**src/rtl/cmp_pkg.sv**
```systemverilog
// Shared definitions for the round-robin comparator arbiter: opcodes, state
// encoding and default operand width.
package cmp_pkg;

    localparam int CMP_DEFAULT_N = 32;

    localparam logic [2:0] CMP_EQ = 3'b000;
    localparam logic [2:0] CMP_NE = 3'b001;
    localparam logic [2:0] CMP_GT = 3'b010;
    localparam logic [2:0] CMP_GE = 3'b011;
    localparam logic [2:0] CMP_LT = 3'b100;
    localparam logic [2:0] CMP_LE = 3'b101;

    localparam logic [1:0] ST_IDLE    = 2'd0;
    localparam logic [1:0] ST_COMPARE = 2'd1;
    localparam logic [1:0] ST_RESPOND = 2'd2;

    typedef enum logic [1:0] {
        S_IDLE    = ST_IDLE,
        S_COMPARE = ST_COMPARE,
        S_RESPOND = ST_RESPOND
    } state_e;

endpackage

```
**src/rtl/cmp_unit.sv**
```systemverilog
// Combinational signed comparator: one equality and one greater-than path,
// every other relation derived from those two.
module cmp_unit
    import cmp_pkg::*;
#(
    parameter int N = CMP_DEFAULT_N
) (
    input  logic [2:0]   op,
    input  logic [N-1:0] a,
    input  logic [N-1:0] b,
    output logic         result,
    output logic         err
);

    logic eq;
    logic gt;

    assign eq = (a == b);
    assign gt = ($signed(a) > $signed(b));

    always_comb begin
        result = 1'b0;
        err    = 1'b0;
        case (op)
            CMP_EQ:  result = eq;
            CMP_NE:  result = ~eq;
            CMP_GT:  result = gt;
            CMP_GE:  result = gt | eq;
            CMP_LT:  result = ~(gt | eq);
            CMP_LE:  result = ~gt;
            default: err    = 1'b1;
        endcase
    end

endmodule

```
**src/rtl/cmp_arbiter.sv**
```systemverilog
// Round-robin arbiter sharing one signed comparator among R requesters,
// returning a tagged 1-bit result on a back-pressurable response port.
module cmp_arbiter
    import cmp_pkg::*;
#(
    parameter int  N   = CMP_DEFAULT_N,
    parameter int  R   = 4,
    localparam int IDW = $clog2(R)
) (
    input  logic             clk,
    input  logic             rst_n,
    input  logic [R-1:0]     req_valid,
    output logic [R-1:0]     req_ready,
    input  logic [3*R-1:0]   req_op,
    input  logic [N*R-1:0]   req_a,
    input  logic [N*R-1:0]   req_b,
    output logic             rsp_valid,
    input  logic             rsp_ready,
    output logic [IDW-1:0]   rsp_id,
    output logic             rsp_result,
    output logic             rsp_err,
    output logic             busy
);

    logic [2:0]   op_arr [R];
    logic [N-1:0] a_arr  [R];
    logic [N-1:0] b_arr  [R];

    for (genvar gi = 0; gi < R; gi++) begin : g_unpack
        assign op_arr[gi] = req_op[3*gi +: 3];
        assign a_arr[gi]  = req_a[N*gi +: N];
        assign b_arr[gi]  = req_b[N*gi +: N];
    end

    state_e         state_q, state_d;
    logic [IDW-1:0] rr_ptr_q, rr_ptr_d;
    logic [2:0]     op_q, op_d;
    logic [N-1:0]   a_q, a_d;
    logic [N-1:0]   b_q, b_d;
    logic [IDW-1:0] id_q, id_d;
    logic           rsp_valid_q, rsp_valid_d;
    logic [IDW-1:0] rsp_id_q, rsp_id_d;
    logic           rsp_result_q, rsp_result_d;
    logic           rsp_err_q, rsp_err_d;
    logic           busy_q, busy_d;

    logic           cmp_result;
    logic           cmp_err;

    cmp_unit #(.N(N)) u_cmp (
        .op     (op_q),
        .a      (a_q),
        .b      (b_q),
        .result (cmp_result),
        .err    (cmp_err)
    );

    // Search from rr_ptr upward, wrapping, for the first valid requester.
    logic           grant_found;
    logic [IDW-1:0] grant_id;
    logic [IDW:0]   cand;

    always_comb begin
        grant_found = 1'b0;
        grant_id    = '0;
        cand        = '0;
        for (int k = 0; k < R; k++) begin
            cand = {1'b0, rr_ptr_q} + (IDW+1)'(k);
            if (cand >= (IDW+1)'(R)) begin
                cand = cand - (IDW+1)'(R);
            end
            if (!grant_found && req_valid[cand[IDW-1:0]]) begin
                grant_found = 1'b1;
                grant_id    = cand[IDW-1:0];
            end
        end
    end

    always_comb begin
        state_d      = state_q;
        rr_ptr_d     = rr_ptr_q;
        op_d         = op_q;
        a_d          = a_q;
        b_d          = b_q;
        id_d         = id_q;
        rsp_valid_d  = rsp_valid_q;
        rsp_id_d     = rsp_id_q;
        rsp_result_d = rsp_result_q;
        rsp_err_d    = rsp_err_q;
        req_ready    = '0;
        case (state_q)
            S_IDLE: begin
                if (grant_found) begin
                    req_ready[grant_id] = 1'b1;
                    op_d     = op_arr[grant_id];
                    a_d      = a_arr[grant_id];
                    b_d      = b_arr[grant_id];
                    id_d     = grant_id;
                    rr_ptr_d = (grant_id == IDW'(R-1)) ? '0 : grant_id + IDW'(1);
                    state_d  = S_COMPARE;
                end
            end
            S_COMPARE: begin
                rsp_id_d     = id_q;
                rsp_result_d = cmp_result;
                rsp_err_d    = cmp_err;
                rsp_valid_d  = 1'b1;
                state_d      = S_RESPOND;
            end
            S_RESPOND: begin
                if (rsp_ready) begin
                    rsp_valid_d = 1'b0;
                    state_d     = S_IDLE;
                end
            end
            default: state_d = S_IDLE;
        endcase
        busy_d = (state_d != S_IDLE);
    end

    always_ff @(posedge clk) begin
        if (!rst_n) begin
            state_q      <= S_IDLE;
            rr_ptr_q     <= '0;
            op_q         <= '0;
            a_q          <= '0;
            b_q          <= '0;
            id_q         <= '0;
            rsp_valid_q  <= 1'b0;
            rsp_id_q     <= '0;
            rsp_result_q <= 1'b0;
            rsp_err_q    <= 1'b0;
            busy_q       <= 1'b0;
        end else begin
            state_q      <= state_d;
            rr_ptr_q     <= rr_ptr_d;
            op_q         <= op_d;
            a_q          <= a_d;
            b_q          <= b_d;
            id_q         <= id_d;
            rsp_valid_q  <= rsp_valid_d;
            rsp_id_q     <= rsp_id_d;
            rsp_result_q <= rsp_result_d;
            rsp_err_q    <= rsp_err_d;
            busy_q       <= busy_d;
        end
    end

    assign rsp_valid  = rsp_valid_q;
    assign rsp_id     = rsp_id_q;
    assign rsp_result = rsp_result_q;
    assign rsp_err    = rsp_err_q;
    assign busy       = busy_q;

endmodule

```
**config.mk**
```make
export PLATFORM = asap7
export DESIGN_NAME = cmp_arbiter
export DESIGN_NICKNAME = d
export VERILOG_FILES = /design/src/rtl/cmp_pkg.sv /design/src/rtl/cmp_unit.sv /design/src/rtl/cmp_arbiter.sv
export SDC_FILE = /design/constraint.sdc
export NUM_CORES = 1
export LEC_CHECK = 0
export ABC_AREA = 1
export BUFFER_PORTS_ARGS = -buffer_cell BUFx2_ASAP7_75t_R
export CORE_ASPECT_RATIO = 0.5
export CORE_MARGIN = 1.2
export CORE_UTILIZATION = 59
export CORNER = TC
export DETAILED_ROUTE_END_ITERATION = 10
export GPL_TIMING_DRIVEN = 0
export PLACE_DENSITY = 0.89
export SKIP_CTS_REPAIR_TIMING = 1
export SYNTH_ARGS = -nofsm -noshare
export SYNTH_HDL_FRONTEND = slang
export SYNTH_SLANG_ARGS = --single-unit
```
**constraint.sdc**
```tcl
# times in ps, capacitances in fF
create_clock -name clk -period 576 [get_ports clk]
set_clock_uncertainty 10 [all_clocks]
set_input_delay 57.6 -clock clk [delete_from_list [all_inputs] [get_ports clk]]
set_output_delay 57.6 -clock clk [all_outputs]
set_load 0.5 [all_outputs]
```
==> flow_summary_export.csv, run 1 <==
group,metric,value,unit
critical_path,r2r_end,"id_q[0]",
clocking,numClockSinks,79,
clocking,cts_htree_levels,3,
synth,yosysTopAreaCellShare,0.207,
critical_path,cp-end-kind,"output port",
die,die_w,23.1,microns
global_route,gr-usage-all-layers,0.140,
global_route,grt-ovfl-total,0,
critical_path,worstPathCellList,"XOR2x2, INVx1, NAND2x1, NAND2x1, NOR2x1, INVx1, NAND2x2, OAI21x1, BUFx6f, NOR2x1, BUFx3, AND3x1, BUFx2",
die,core.rowCount,37,
die,start_util,0.612,
synth,ys_warn_count,1,
detailed_routing,wl,3450,microns
sta,whs,2.69,ps
placement,io_buffers,283,
critical_path,critPathMaxFanout,10,
synth,async_flop_share,0,
clocking,path_clk_slew,25,ps
synth,synthAdderAreaFrac,0,
die,core_area,206,sq um
sta,tightest_slew,84.2,ps
clocking,cts_made_buffers,9,
sta,timing.fmax,1.80,GHz
global_route,grt_pass1_vias,10300,
clocking,clockBufferDepth,2,
synth,synth_seq_cells,79,
layout,finalNetCount,1679,
placement,gp_congestion,0.597,
critical_path,worst-endpoint-arrival,487,ps
min_path,min_from,"req_b[48]",
layout,drive_gt1_frac,0.321,
synth,synth.area.top_cells,"AOI21x1, DFFHQNx1, NAND2x1, NAND3x1, NOR2x1",
layout,seqCellArea,23.0,sq um
die,fp.dieH,12.7,microns
synth,synth_flop_cell,"DFFHQNx1",
detailed_routing,dr.pass1.iters,4,
layout,multi_input_area,90.7,sq um
critical_path,r2r-start,"rr_ptr_q[1]",
synth,synthTopCellsByCount,"AOI21x1, NAND2x1, INVx1",
sta,maxSlewViolCount,0,
global_route,grt_max_degree,14,
detailed_routing,wl_per_cell,2.33,microns
sta,period_needed,555,ps
sta,setup_violations,0,
outcome,outcome,"finished clean",
synth,synth.most_common_cell,"AOI21x1",
min_path,hold_class,"in -> reg",
synth,yosys.area.top_type,"AOI21x1",
global_route,grt_pass1_wl,5250,microns
layout,syn2layout_area_growth,19.9,%
detailed_routing,postRouteAntennaNets,0,
die,io_pins,285,
critical_path,worst_ep_required_time,508,ps
run,maxCapViolations,0,
sta,fin_crit_sh,0.963,
synth,avgSynthCellArea,0.114,sq um
critical_path,slowest_stage,"DFFHQNx1",
synth,ys_seq_area_frac,0.183,
synth,synth_area,126,sq um
synth,synthXorXnorAreaFrac,0.0458,
detailed_routing,vias,10800,
critical_path,cp_top_family,"simple AND/OR/NAND/NOR gates",
min_path,min_to,"b_q[16]",
placement,dp_hpwl,2970,microns
critical_path,crit_type,"reg -> out",
min_path,worstHoldPathCells,3,
sta,final.setup.tns,0,ps
critical_path,startpoint_type,"flip-flop",
sta,grt_setup_unrepaired,"no",
detailed_routing,drc,0,
critical_path,critPathBufInv,5,
die,dieArea,294,sq um
detailed_routing,drtIter0Drc,162,
critical_path,ff2ff_path_depth,12,
layout,diodes,0,
detailed_routing,via_per_inst,7.26,
synth,synth_cell_types,27,
critical_path,slowest_delay,75,ps
clocking,tritoncts,"done",
synth,synth_cells,1109,
synth,synth.net_count,1384,
synth,synth_comb_area_leader,"simple AND/OR/NAND/NOR gates",
synth,synth_compound_area_frac,0.331,
layout,fillCellCount,1073,
sta,hold_viol,0,
clocking,worstSkewPairLatency,66,ps
clocking,clockRootBuffer,"BUFx4",
critical_path,rrSetupSlack,139,ps
sta,max_slew_margin,0.737,
synth,synth_simple_gate_area_share,0.342,
==> per-layer routing <==
| layer | GRT usage | wire length (microns) | up-vias |
|---|---|---|---|
| M1 | - | - | 4199 |
| M2 | 0.335 | 1300 | 5578 |
| M3 | 0.240 | 1410 | 794 |
| M4 | 0.0637 | 552 | 194 |
| M5 | 0.0485 | 195 | 6 |
| M6 | 0 | 0 | 0 |
| M7 | 0 | 0 | - |
==> stage by stage <==
step / cell area (sq um) / utilization / instances / setup WS [ps]
final: 151 / 0.734 / 1483 / 21.2
after global placement: 149 / 0.723 / 1466 / 106
after floorplan: 126 / - / 1109 / 176
after global routing: 151 / 0.734 / 1483 / 1.34
after detailed placement: 149 / 0.723 / 1466 / 102
after CTS: 151 / 0.734 / 1482 / 24.9
==> worst register-to-register path: cells and delay by family, from the launching register on <==
| family | cells | stage delay, ps |
|---|---|---|
| buffers and inverters | 4 | 100 |
| flip-flops | 1 | 75 |
| XOR/XNOR | 1 | 49 |
| AO/OA/AOI/OAI | 2 | 76 |
| AND/OR/NAND/NOR | 5 | 116 |
==> worst max path at each step <==
stage,startpoint,end,slack [ps],depth (start not counted)
final,rr_ptr_q[1],req_ready[1],21,13
after global routing,rr_ptr_q[1],req_ready[1],1,13
after CTS,rr_ptr_q[1],req_ready[1],25,13
after detailed placement,rr_ptr_q[1],req_ready[1],102,13
after global placement,rr_ptr_q[1],req_ready[1],106,13
after floorplan,rr_ptr_q[1],req_ready[3],176,12
==> kinds of logic after synthesis <==
| group | Yosys count |
|---|---|
| simple gates | 401 |
| compound gates | 375 |
| buf+inv | 218 |
| flops | 79 |
| xor+xnor | 36 |
==> flip-flops by register name (all words and copies together), names as in the netlist <==
name        flops
rsp_result      1
busy            1
rsp_valid       1
rsp_id          2
rr_ptr_q        2
op_q            3
state_q         2
rsp_err         1
id_q            2
b_q            32
a_q            32
==> area by class of cell <==
class                           instances  share of cell area
Buffer                                 77              0.0414
Clock buffer                           13              0.0131
Clock inverter                          3             0.00145
Inverter                              141              0.0409
Multi-Input combinational cell        812               0.600
Sequential cell                        79               0.152
Tap cell                               74              0.0143
Timing Repair Buffer                  284               0.137
==> cell usage in the layout, fill, tap and decap left out, drive strengths merged <==
cell type | synthesis | layout
AND2 | 21 | 21
AND3 | 1 | 1
AND4 | 2 | 2
AO21 | 73 | 73
AOI21 | 224 | 224
AOI211 | 1 | 1
AOI22 | 2 | 2
AOI221 | 1 | 1
BUF | 77 | 374
DFFHQN | 79 | 79
INV | 141 | 144
NAND2 | 166 | 166
NAND3 | 80 | 80
NOR2 | 102 | 102
NOR3 | 28 | 28
OA21 | 10 | 10
OA211 | 2 | 2
OAI21 | 60 | 60
OAI22 | 2 | 2
OR2 | 1 | 1
XNOR2 | 22 | 22
XOR2 | 14 | 14
Power of run 1 is not shown: default switching activity piles up to over one toggle a cycle in this logic, so the estimate is an artifact.
==> inputs of run 2 (changes only) <==
--- a/config.mk
+++ b/config.mk
@@ -9,12 +9,15 @@
 export BUFFER_PORTS_ARGS = -buffer_cell BUFx2_ASAP7_75t_R
 export CORE_ASPECT_RATIO = 0.5
 export CORE_MARGIN = 1.2
-export CORE_UTILIZATION = 59
+export CORE_UTILIZATION = 61
 export CORNER = TC
 export DETAILED_ROUTE_END_ITERATION = 10
 export GPL_TIMING_DRIVEN = 0
-export PLACE_DENSITY = 0.89
+export HOLD_SLACK_MARGIN = 5.0
+export PLACE_DENSITY = 0.9
 export SKIP_CTS_REPAIR_TIMING = 1
 export SYNTH_ARGS = -nofsm -noshare
 export SYNTH_HDL_FRONTEND = slang
+export SYNTH_HIERARCHICAL = 1
+export SYNTH_MINIMUM_KEEP_SIZE = 0
 export SYNTH_SLANG_ARGS = --single-unit
==> run 2 against run 1 <==
  * Global-route usage grew 0.20 points
  * Register-to-register slack improved by 29 ps
  * First-iteration DRC count shrank 9.9%
  * Non-clock buffer count rose by 22
  * Via count is 16% higher
  * Synthesized cell count is 12% higher
  * Routed wire length is 15% higher
  * Core utilization up 0.51 points
  * Design area grew 18%
==> flow_summary_export.csv, run 2 <==
group,metric,value,unit
clocking,clockBufferDepth,2,
die,core.rowCount,40,
sta,maxSlewViolCount,0,
detailed_routing,postRouteAntennaNets,0,
clocking,clockRootBuffer,"BUFx8",
global_route,grt_pass1_vias,12200,
synth,ys_seq_area_frac,0.150,
sta,tightest_slew,85.9,ps
clocking,numClockSinks,79,
critical_path,cp-end-kind,"output port",
synth,synth.net_count,1519,
layout,finalNetCount,1813,
synth,synth.area.top_cells,"OAI21x1, AOI21x1, DFFHQNx1, NAND3x1, NAND2x1",
layout,seqCellArea,23.0,sq um
synth,yosys.area.top_type,"OAI21x1",
synth,synth_cells,1244,
synth,synth_area,153,sq um
die,io_pins,285,
die,die_w,24.8,microns
global_route,grt_max_degree,13,
sta,max_slew_margin,0.731,
layout,syn2layout_area_growth,16.6,%
synth,async_flop_share,0,
synth,avgSynthCellArea,0.123,sq um
critical_path,worst_ep_required_time,508,ps
detailed_routing,wl,3980,microns
synth,ys_warn_count,33,
synth,synth_flop_cell,"DFFHQNx1",
placement,io_buffers,283,
detailed_routing,vias,12500,
detailed_routing,drc,0,
synth,synth_cell_types,35,
run,maxCapViolations,0,
synth,yosysTopAreaCellShare,0.178,
sta,grt_setup_unrepaired,"no",
clocking,cts_htree_levels,3,
sta,timing.fmax,2.04,GHz
layout,multi_input_area,113,sq um
sta,final.setup.tns,0,ps
synth,synth_seq_cells,79,
layout,reg_top3,"a_q x32, b_q x32, op_q x3",
clocking,cts_made_buffers,9,
outcome,outcome,"finished clean",
critical_path,critPathMaxFanout,10,
die,dieArea,337,sq um
sta,fin_crit_sh,0.853,
detailed_routing,via_per_inst,7.70,
layout,fillCellCount,1191,
clocking,worstSkewPairLatency,57,ps
critical_path,startpoint_type,"flip-flop",
synth,synthTopCellsByCount,"OAI21x1, AOI21x1, INVx1",
die,core_area,241,sq um
synth,synth.most_common_cell,"OAI21x1",
sta,hold_viol,0,
critical_path,crit_type,"reg -> out",
critical_path,worst-endpoint-arrival,424,ps
placement,gp_congestion,0.619,
layout,drive_gt1_frac,0.332,
detailed_routing,dr.pass1.iters,4,
placement,dp_hpwl,3380,microns
die,fp.dieH,13.6,microns
global_route,grt_pass1_wl,6040,microns
layout,final_common_cell,"BUFx2",
global_route,grt-ovfl-total,0,
sta,setup_violations,0,
clocking,path_clk_slew,18,ps
layout,diodes,0,
clocking,tritoncts,"done",
die,start_util,0.634,
min_path,hold_class,"in -> reg",
layout,mostFrequentLayoutCells,"BUFx2, OAI21x1, AOI21x1, INVx1, NAND2x1",
detailed_routing,wl_per_cell,2.45,microns
sta,period_needed,491,ps
global_route,gr-usage-all-layers,0.142,
detailed_routing,drtIter0Drc,146,
[run 2: cell types whose count changed after synthesis, moves of 15 or more]
cell / change
NAND3x2: +30
NOR2x1: -15
NOR3x1: -27
OAI21x1: +174
NAND3x1: +26
NAND2x1: -23
AO21x1: -69
[run 2: area by class of cell]
| class | count | area share |
|---|---|---|
| clock buffers | 12 | 0.0126 |
| inverters | 146 | 0.0367 |
| well taps | 80 | 0.0131 |
| flip-flops and latches | 79 | 0.129 |
| plain buffers | 100 | 0.0601 |
| multi-input cells | 919 | 0.632 |
| repair buffers | 283 | 0.116 |
| clock inverters | 2 | 0.000817 |
[run 2: kinds of logic (layout without fill, tap and decap cells)]
group | Yosys count | count (layout) | share of synthesized area
compound gates | 476 | 476 | 0.362
buf+inv | 246 | 543 | 0.113
flops | 79 | 79 | 0.150
xor+xnor | 52 | 52 | 0.0550
simple gates | 391 | 391 | 0.320
[run 2: critical path, stage by stage, from the launching register on]
cell and delay, ps:
DFFHQNx1 55, BUFx6f 28, BUFx12f 23, NOR2x2 14, OAI21x1 22, NAND2x2 32
INVx3 12, NAND2x2 15, NOR2x1 15, AOI21x1 15, BUFx3 28, BUFx12f 27
BUFx6f 28, NOR2x1 15, BUFx2 20
[run 2: final timing paths]
kind          startpoint      endpoint  slack, ps  depth (start not counted)
max          rr_ptr_q[0]  req_ready[3]         85                         14
min            rsp_ready     rsp_valid         13                          2
max reg2reg  rr_ptr_q[0]       b_q[11]        168                         14
min reg2reg    rsp_valid     rsp_valid         55                          1
[run 2: per-stage QoR]
stage | std cells | area [sq um] | hold WS, ps | utilization | setup WS (ps)
CTS | 1621 | 178 | 11.9 | 0.739 | 89.9
global placement | 1607 | 176 | 52.8 | 0.729 | 159
finish | 1621 | 178 | 12.9 | 0.739 | 84.8
global route | 1621 | 178 | 11.6 | 0.739 | 70.8
detailed placement | 1607 | 176 | 54.3 | 0.729 | 155
floorplan | 1244 | 153 | 47.1 | - | 209
[run 2: metal layers]
layer | track usage | routed length, microns | part of all wire | vias to the layer above
M6 | 0 | 0 | 0 | 0
M4 | 0.0397 | 416 | 0.10 | 301
M5 | 0.0698 | 376 | 0.095 | 0
M3 | 0.277 | 1830 | 0.46 | 900
M7 | 0 | 0 | 0 | -
M1 | - | - | - | 4664
M2 | 0.308 | 1360 | 0.34 | 6616
Power of run 2 is left out for the same reason.
==> inputs of run 3 (changes only) <==
--- a/config.mk
+++ b/config.mk
@@ -5,17 +5,17 @@
 export SDC_FILE = /design/constraint.sdc
 export NUM_CORES = 1
 export LEC_CHECK = 0
-export ABC_AREA = 1
 export BUFFER_PORTS_ARGS = -buffer_cell BUFx2_ASAP7_75t_R
 export CORE_ASPECT_RATIO = 0.5
 export CORE_MARGIN = 1.2
-export CORE_UTILIZATION = 61
+export CORE_UTILIZATION = 59
 export CORNER = TC
 export DETAILED_ROUTE_END_ITERATION = 10
 export GPL_TIMING_DRIVEN = 0
 export HOLD_SLACK_MARGIN = 5.0
-export PLACE_DENSITY = 0.9
+export PLACE_DENSITY = 0.89
 export SKIP_CTS_REPAIR_TIMING = 1
+export SLEW_MARGIN = 20
 export SYNTH_ARGS = -nofsm -noshare
 export SYNTH_HDL_FRONTEND = slang
 export SYNTH_HIERARCHICAL = 1
==> run 3 against run 2 <==
  * Routed wire length increased by 3.6%
  * Area after synthesis is 13% lower
  * Highest routed layer is now M6
  * Non-clock buffer count is 26 higher
  * Hold slack got worse by 5.0 ps
  * Register-to-register slack improved by 33 ps
  * Setup slack improved by 12 ps
  * Synthesized cell count down 12%
  * Die area down 8.8%
  * Final cell count is 9.5% lower
  * Core utilization down 1.2 points
  * Via count is 3.8% higher
  * Sequential share of layout area is 1.7 points higher
==> flow_summary_export.csv, run 3 <==
group,metric,value,unit
outcome,outcome,"finished clean",
die,io_pins,285,
placement,gp_congestion,0.622,
power_and_ir_drop,power.density,5310,mW/mm^2
power_and_ir_drop,clock_power_share,0.145,
layout,syn2layout_area_growth,18.7,%
synth,synthTopCellsByCount,"AND2x2, INVx1, BUFx2",
sta,maxSlewViolCount,0,
layout,mostFrequentLayoutCells,"BUFx2, AND2x2, INVx1, DFFHQNx1, OA21x2",
critical_path,worst_ep_required_time,508,ps
synth,yosys.area.top_type,"DFFHQNx1",
synth,async_flop_share,0,
die,core_area,217,sq um
power_and_ir_drop,p_sw_frac,0.393,
detailed_routing,wl_m3,1850,microns
die,start_util,0.613,
clocking,numClockSinks,79,
synth,synth_seq_cells,79,
global_route,grt_max_degree,15,
sta,grt_setup_unrepaired,"no",
detailed_routing,dr.pass1.iters,4,
detailed_routing,drtIter0Drc,489,
clocking,cts_htree_levels,3,
clocking,cts_made_buffers,9,
synth,synth_cells,1092,
synth,yosysTopAreaCellShare,0.173,
placement,place_area,156,sq um
die,dieArea,308,sq um
min_path,hold_class,"in -> reg",
global_route,grt_pass1_wl,6090,microns
detailed_routing,top_layer,"M6",
detailed_routing,postRouteAntennaNets,0,
synth,synth.net_count,1367,
clocking,tritoncts,"done",
placement,dp_hpwl,3380,microns
sta,tightest_slew,68.4,ps
clocking,worstSkewPairLatency,67,ps
placement,io_buffers,283,
synth,synth_area,133,sq um
layout,drive_gt1_frac,0.599,
detailed_routing,wl_m2,1260,microns
detailed_routing,vias,13000,
synth,synth.area.top_cells,"DFFHQNx1, AND2x2, AOI221x1, AO222x2, AO221x1",
run,maxCapViolations,0,
critical_path,ff2ff_path_depth,10,
detailed_routing,drc,0,
min_path,min_from,"rsp_ready",
synth,synth.most_common_cell,"AND2x2",
layout,diodes,0,
critical_path,cp-end-kind,"output port",
clocking,clockBufferDepth,2,
detailed_routing,wl,4120,microns
critical_path,critPathMaxFanout,10,
synth,avgSynthCellArea,0.122,sq um
layout,reg_top3,"a_q x32, b_q x32, op_q x3",
detailed_routing,wl_per_cell,2.81,microns
layout,design_area,158,sq um
sta,setup_violations,0,
die,core.rowCount,38,
power_and_ir_drop,ir_drop,2090,uV
sta,max_slew_margin,0.786,
power_and_ir_drop,switching_power,329,uW
synth,ys_warn_count,33,
layout,finalNetCount,1661,
critical_path,crit_type,"reg -> out",
critical_path,startpoint_type,"flip-flop",
die,fp.dieH,13.0,microns
global_route,grt-ovfl-total,0,
sta,hold_viol,0,
critical_path,r2r-start,"b_q[10]",
power_and_ir_drop,leakagePower,0.125,uW
synth,synth_flop_cell,"DFFHQNx1",
critical_path,rrSetupSlack,202,ps
sta,timing.fmax,2.09,GHz
global_route,grt_pass1_vias,11900,
global_route,gr-usage-all-layers,0.156,
critical_path,worst-endpoint-arrival,412,ps
critical_path,r2r_end,"rsp_result",
clocking,path_clk_slew,29,ps
detailed_routing,m4WireLength,664,microns
power_and_ir_drop,combPwrFrac,0.590,
die,die_w,23.6,microns
power_and_ir_drop,seqPwrFrac,0.265,
min_path,worstHoldPathCells,3,
synth,synth_cell_types,36,
sta,final.setup.tns,0,ps
min_path,min_to,"state_q[1]",
clocking,clockRootBuffer,"BUFx4",
layout,final_common_cell,"BUFx2",
synth,ys_seq_area_frac,0.173,
detailed_routing,via_per_inst,8.83,
sta,whs,7.95,ps
power_and_ir_drop,power.internal,509,uW
sta,fin_crit_sh,0.832,
sta,period_needed,479,ps
-- run 3: final cells by class --
cell class | count | area, sq um
multi-input combinational | 762 | 95.1
fill | 1101 | 59.2
sequential | 79 | 23.0
timing repair buffer | 283 | 20.6
buffer | 126 | 9.51
inverter | 125 | 5.48
tap | 76 | 2.22
clock buffer | 12 | 1.59
clock inverter | 4 | 0.408
-- run 3: worst max-delay path by stage --
stage / from / endpoint / slack, ps / depth (start not counted)
floorplan: a_q[29] / rsp_result / 238 / 10
global placement: req_valid[0] / req_ready[3] / 179 / 9
detailed placement: req_valid[1] / req_ready[3] / 177 / 9
CTS: rr_ptr_q[1] / req_ready[3] / 106 / 8
global route: rr_ptr_q[1] / req_ready[3] / 86 / 8
finish: rr_ptr_q[1] / req_ready[3] / 97 / 8
-- run 3: power by group through the flow --
stage | logic (uW) | registers, uW | clock network, uW
final | 494 | 222 | 121
after global routing | 511 | 224 | 125
after global placement | 474 | 229 | 0
after floorplan | 389 | 229 | 0
after detailed placement | 485 | 230 | 0
after CTS | 486 | 222 | 120
-- run 3: worst max-delay path: stages, from the launching register on --
cell	delay, ps
DFFHQNx1	73
INVx1	25
AO21x1	25
BUFx2	38
BUFx2	46
AOI221x1	45
NAND2x1	39
NOR2x1	18
BUFx2	23
-- run 3: logic make-up (layout without fill, tap and decap cells) --
group,Yosys count,after routing,synth area share
buffers and inverters,251,550,0.113
adders and majority gates,7,7,0.00690
and+or+nand+nor,259,259,0.174
AOI/OAI and AO/OA,472,472,0.504
xor gates and xnor gates,24,24,0.0302
DFF,79,79,0.173
-- run 3: metrics by stage --
stage | std cells | total power (uW) | worst slack (ps) | utilization
2_1_floorplan | 1092 | 617 | 238 | -
4_1_cts | 1467 | 829 | 106 | 0.727
3_3_place_gp | 1451 | 703 | 179 | 0.718
6_report | 1467 | 838 | 96.6 | 0.727
5_1_grt | 1467 | 860 | 85.7 | 0.727
3_5_place_dp | 1451 | 715 | 177 | 0.718
-- run 3: layer usage --
metal | track usage | vias up
M7 | 0 | -
M6 | 0 | 0
M5 | 0.0690 | 4
M4 | 0.0530 | 321
M3 | 0.302 | 1226
M2 | 0.338 | 6705
M1 | - | 4694
Power figures use the tool's default switching activity.
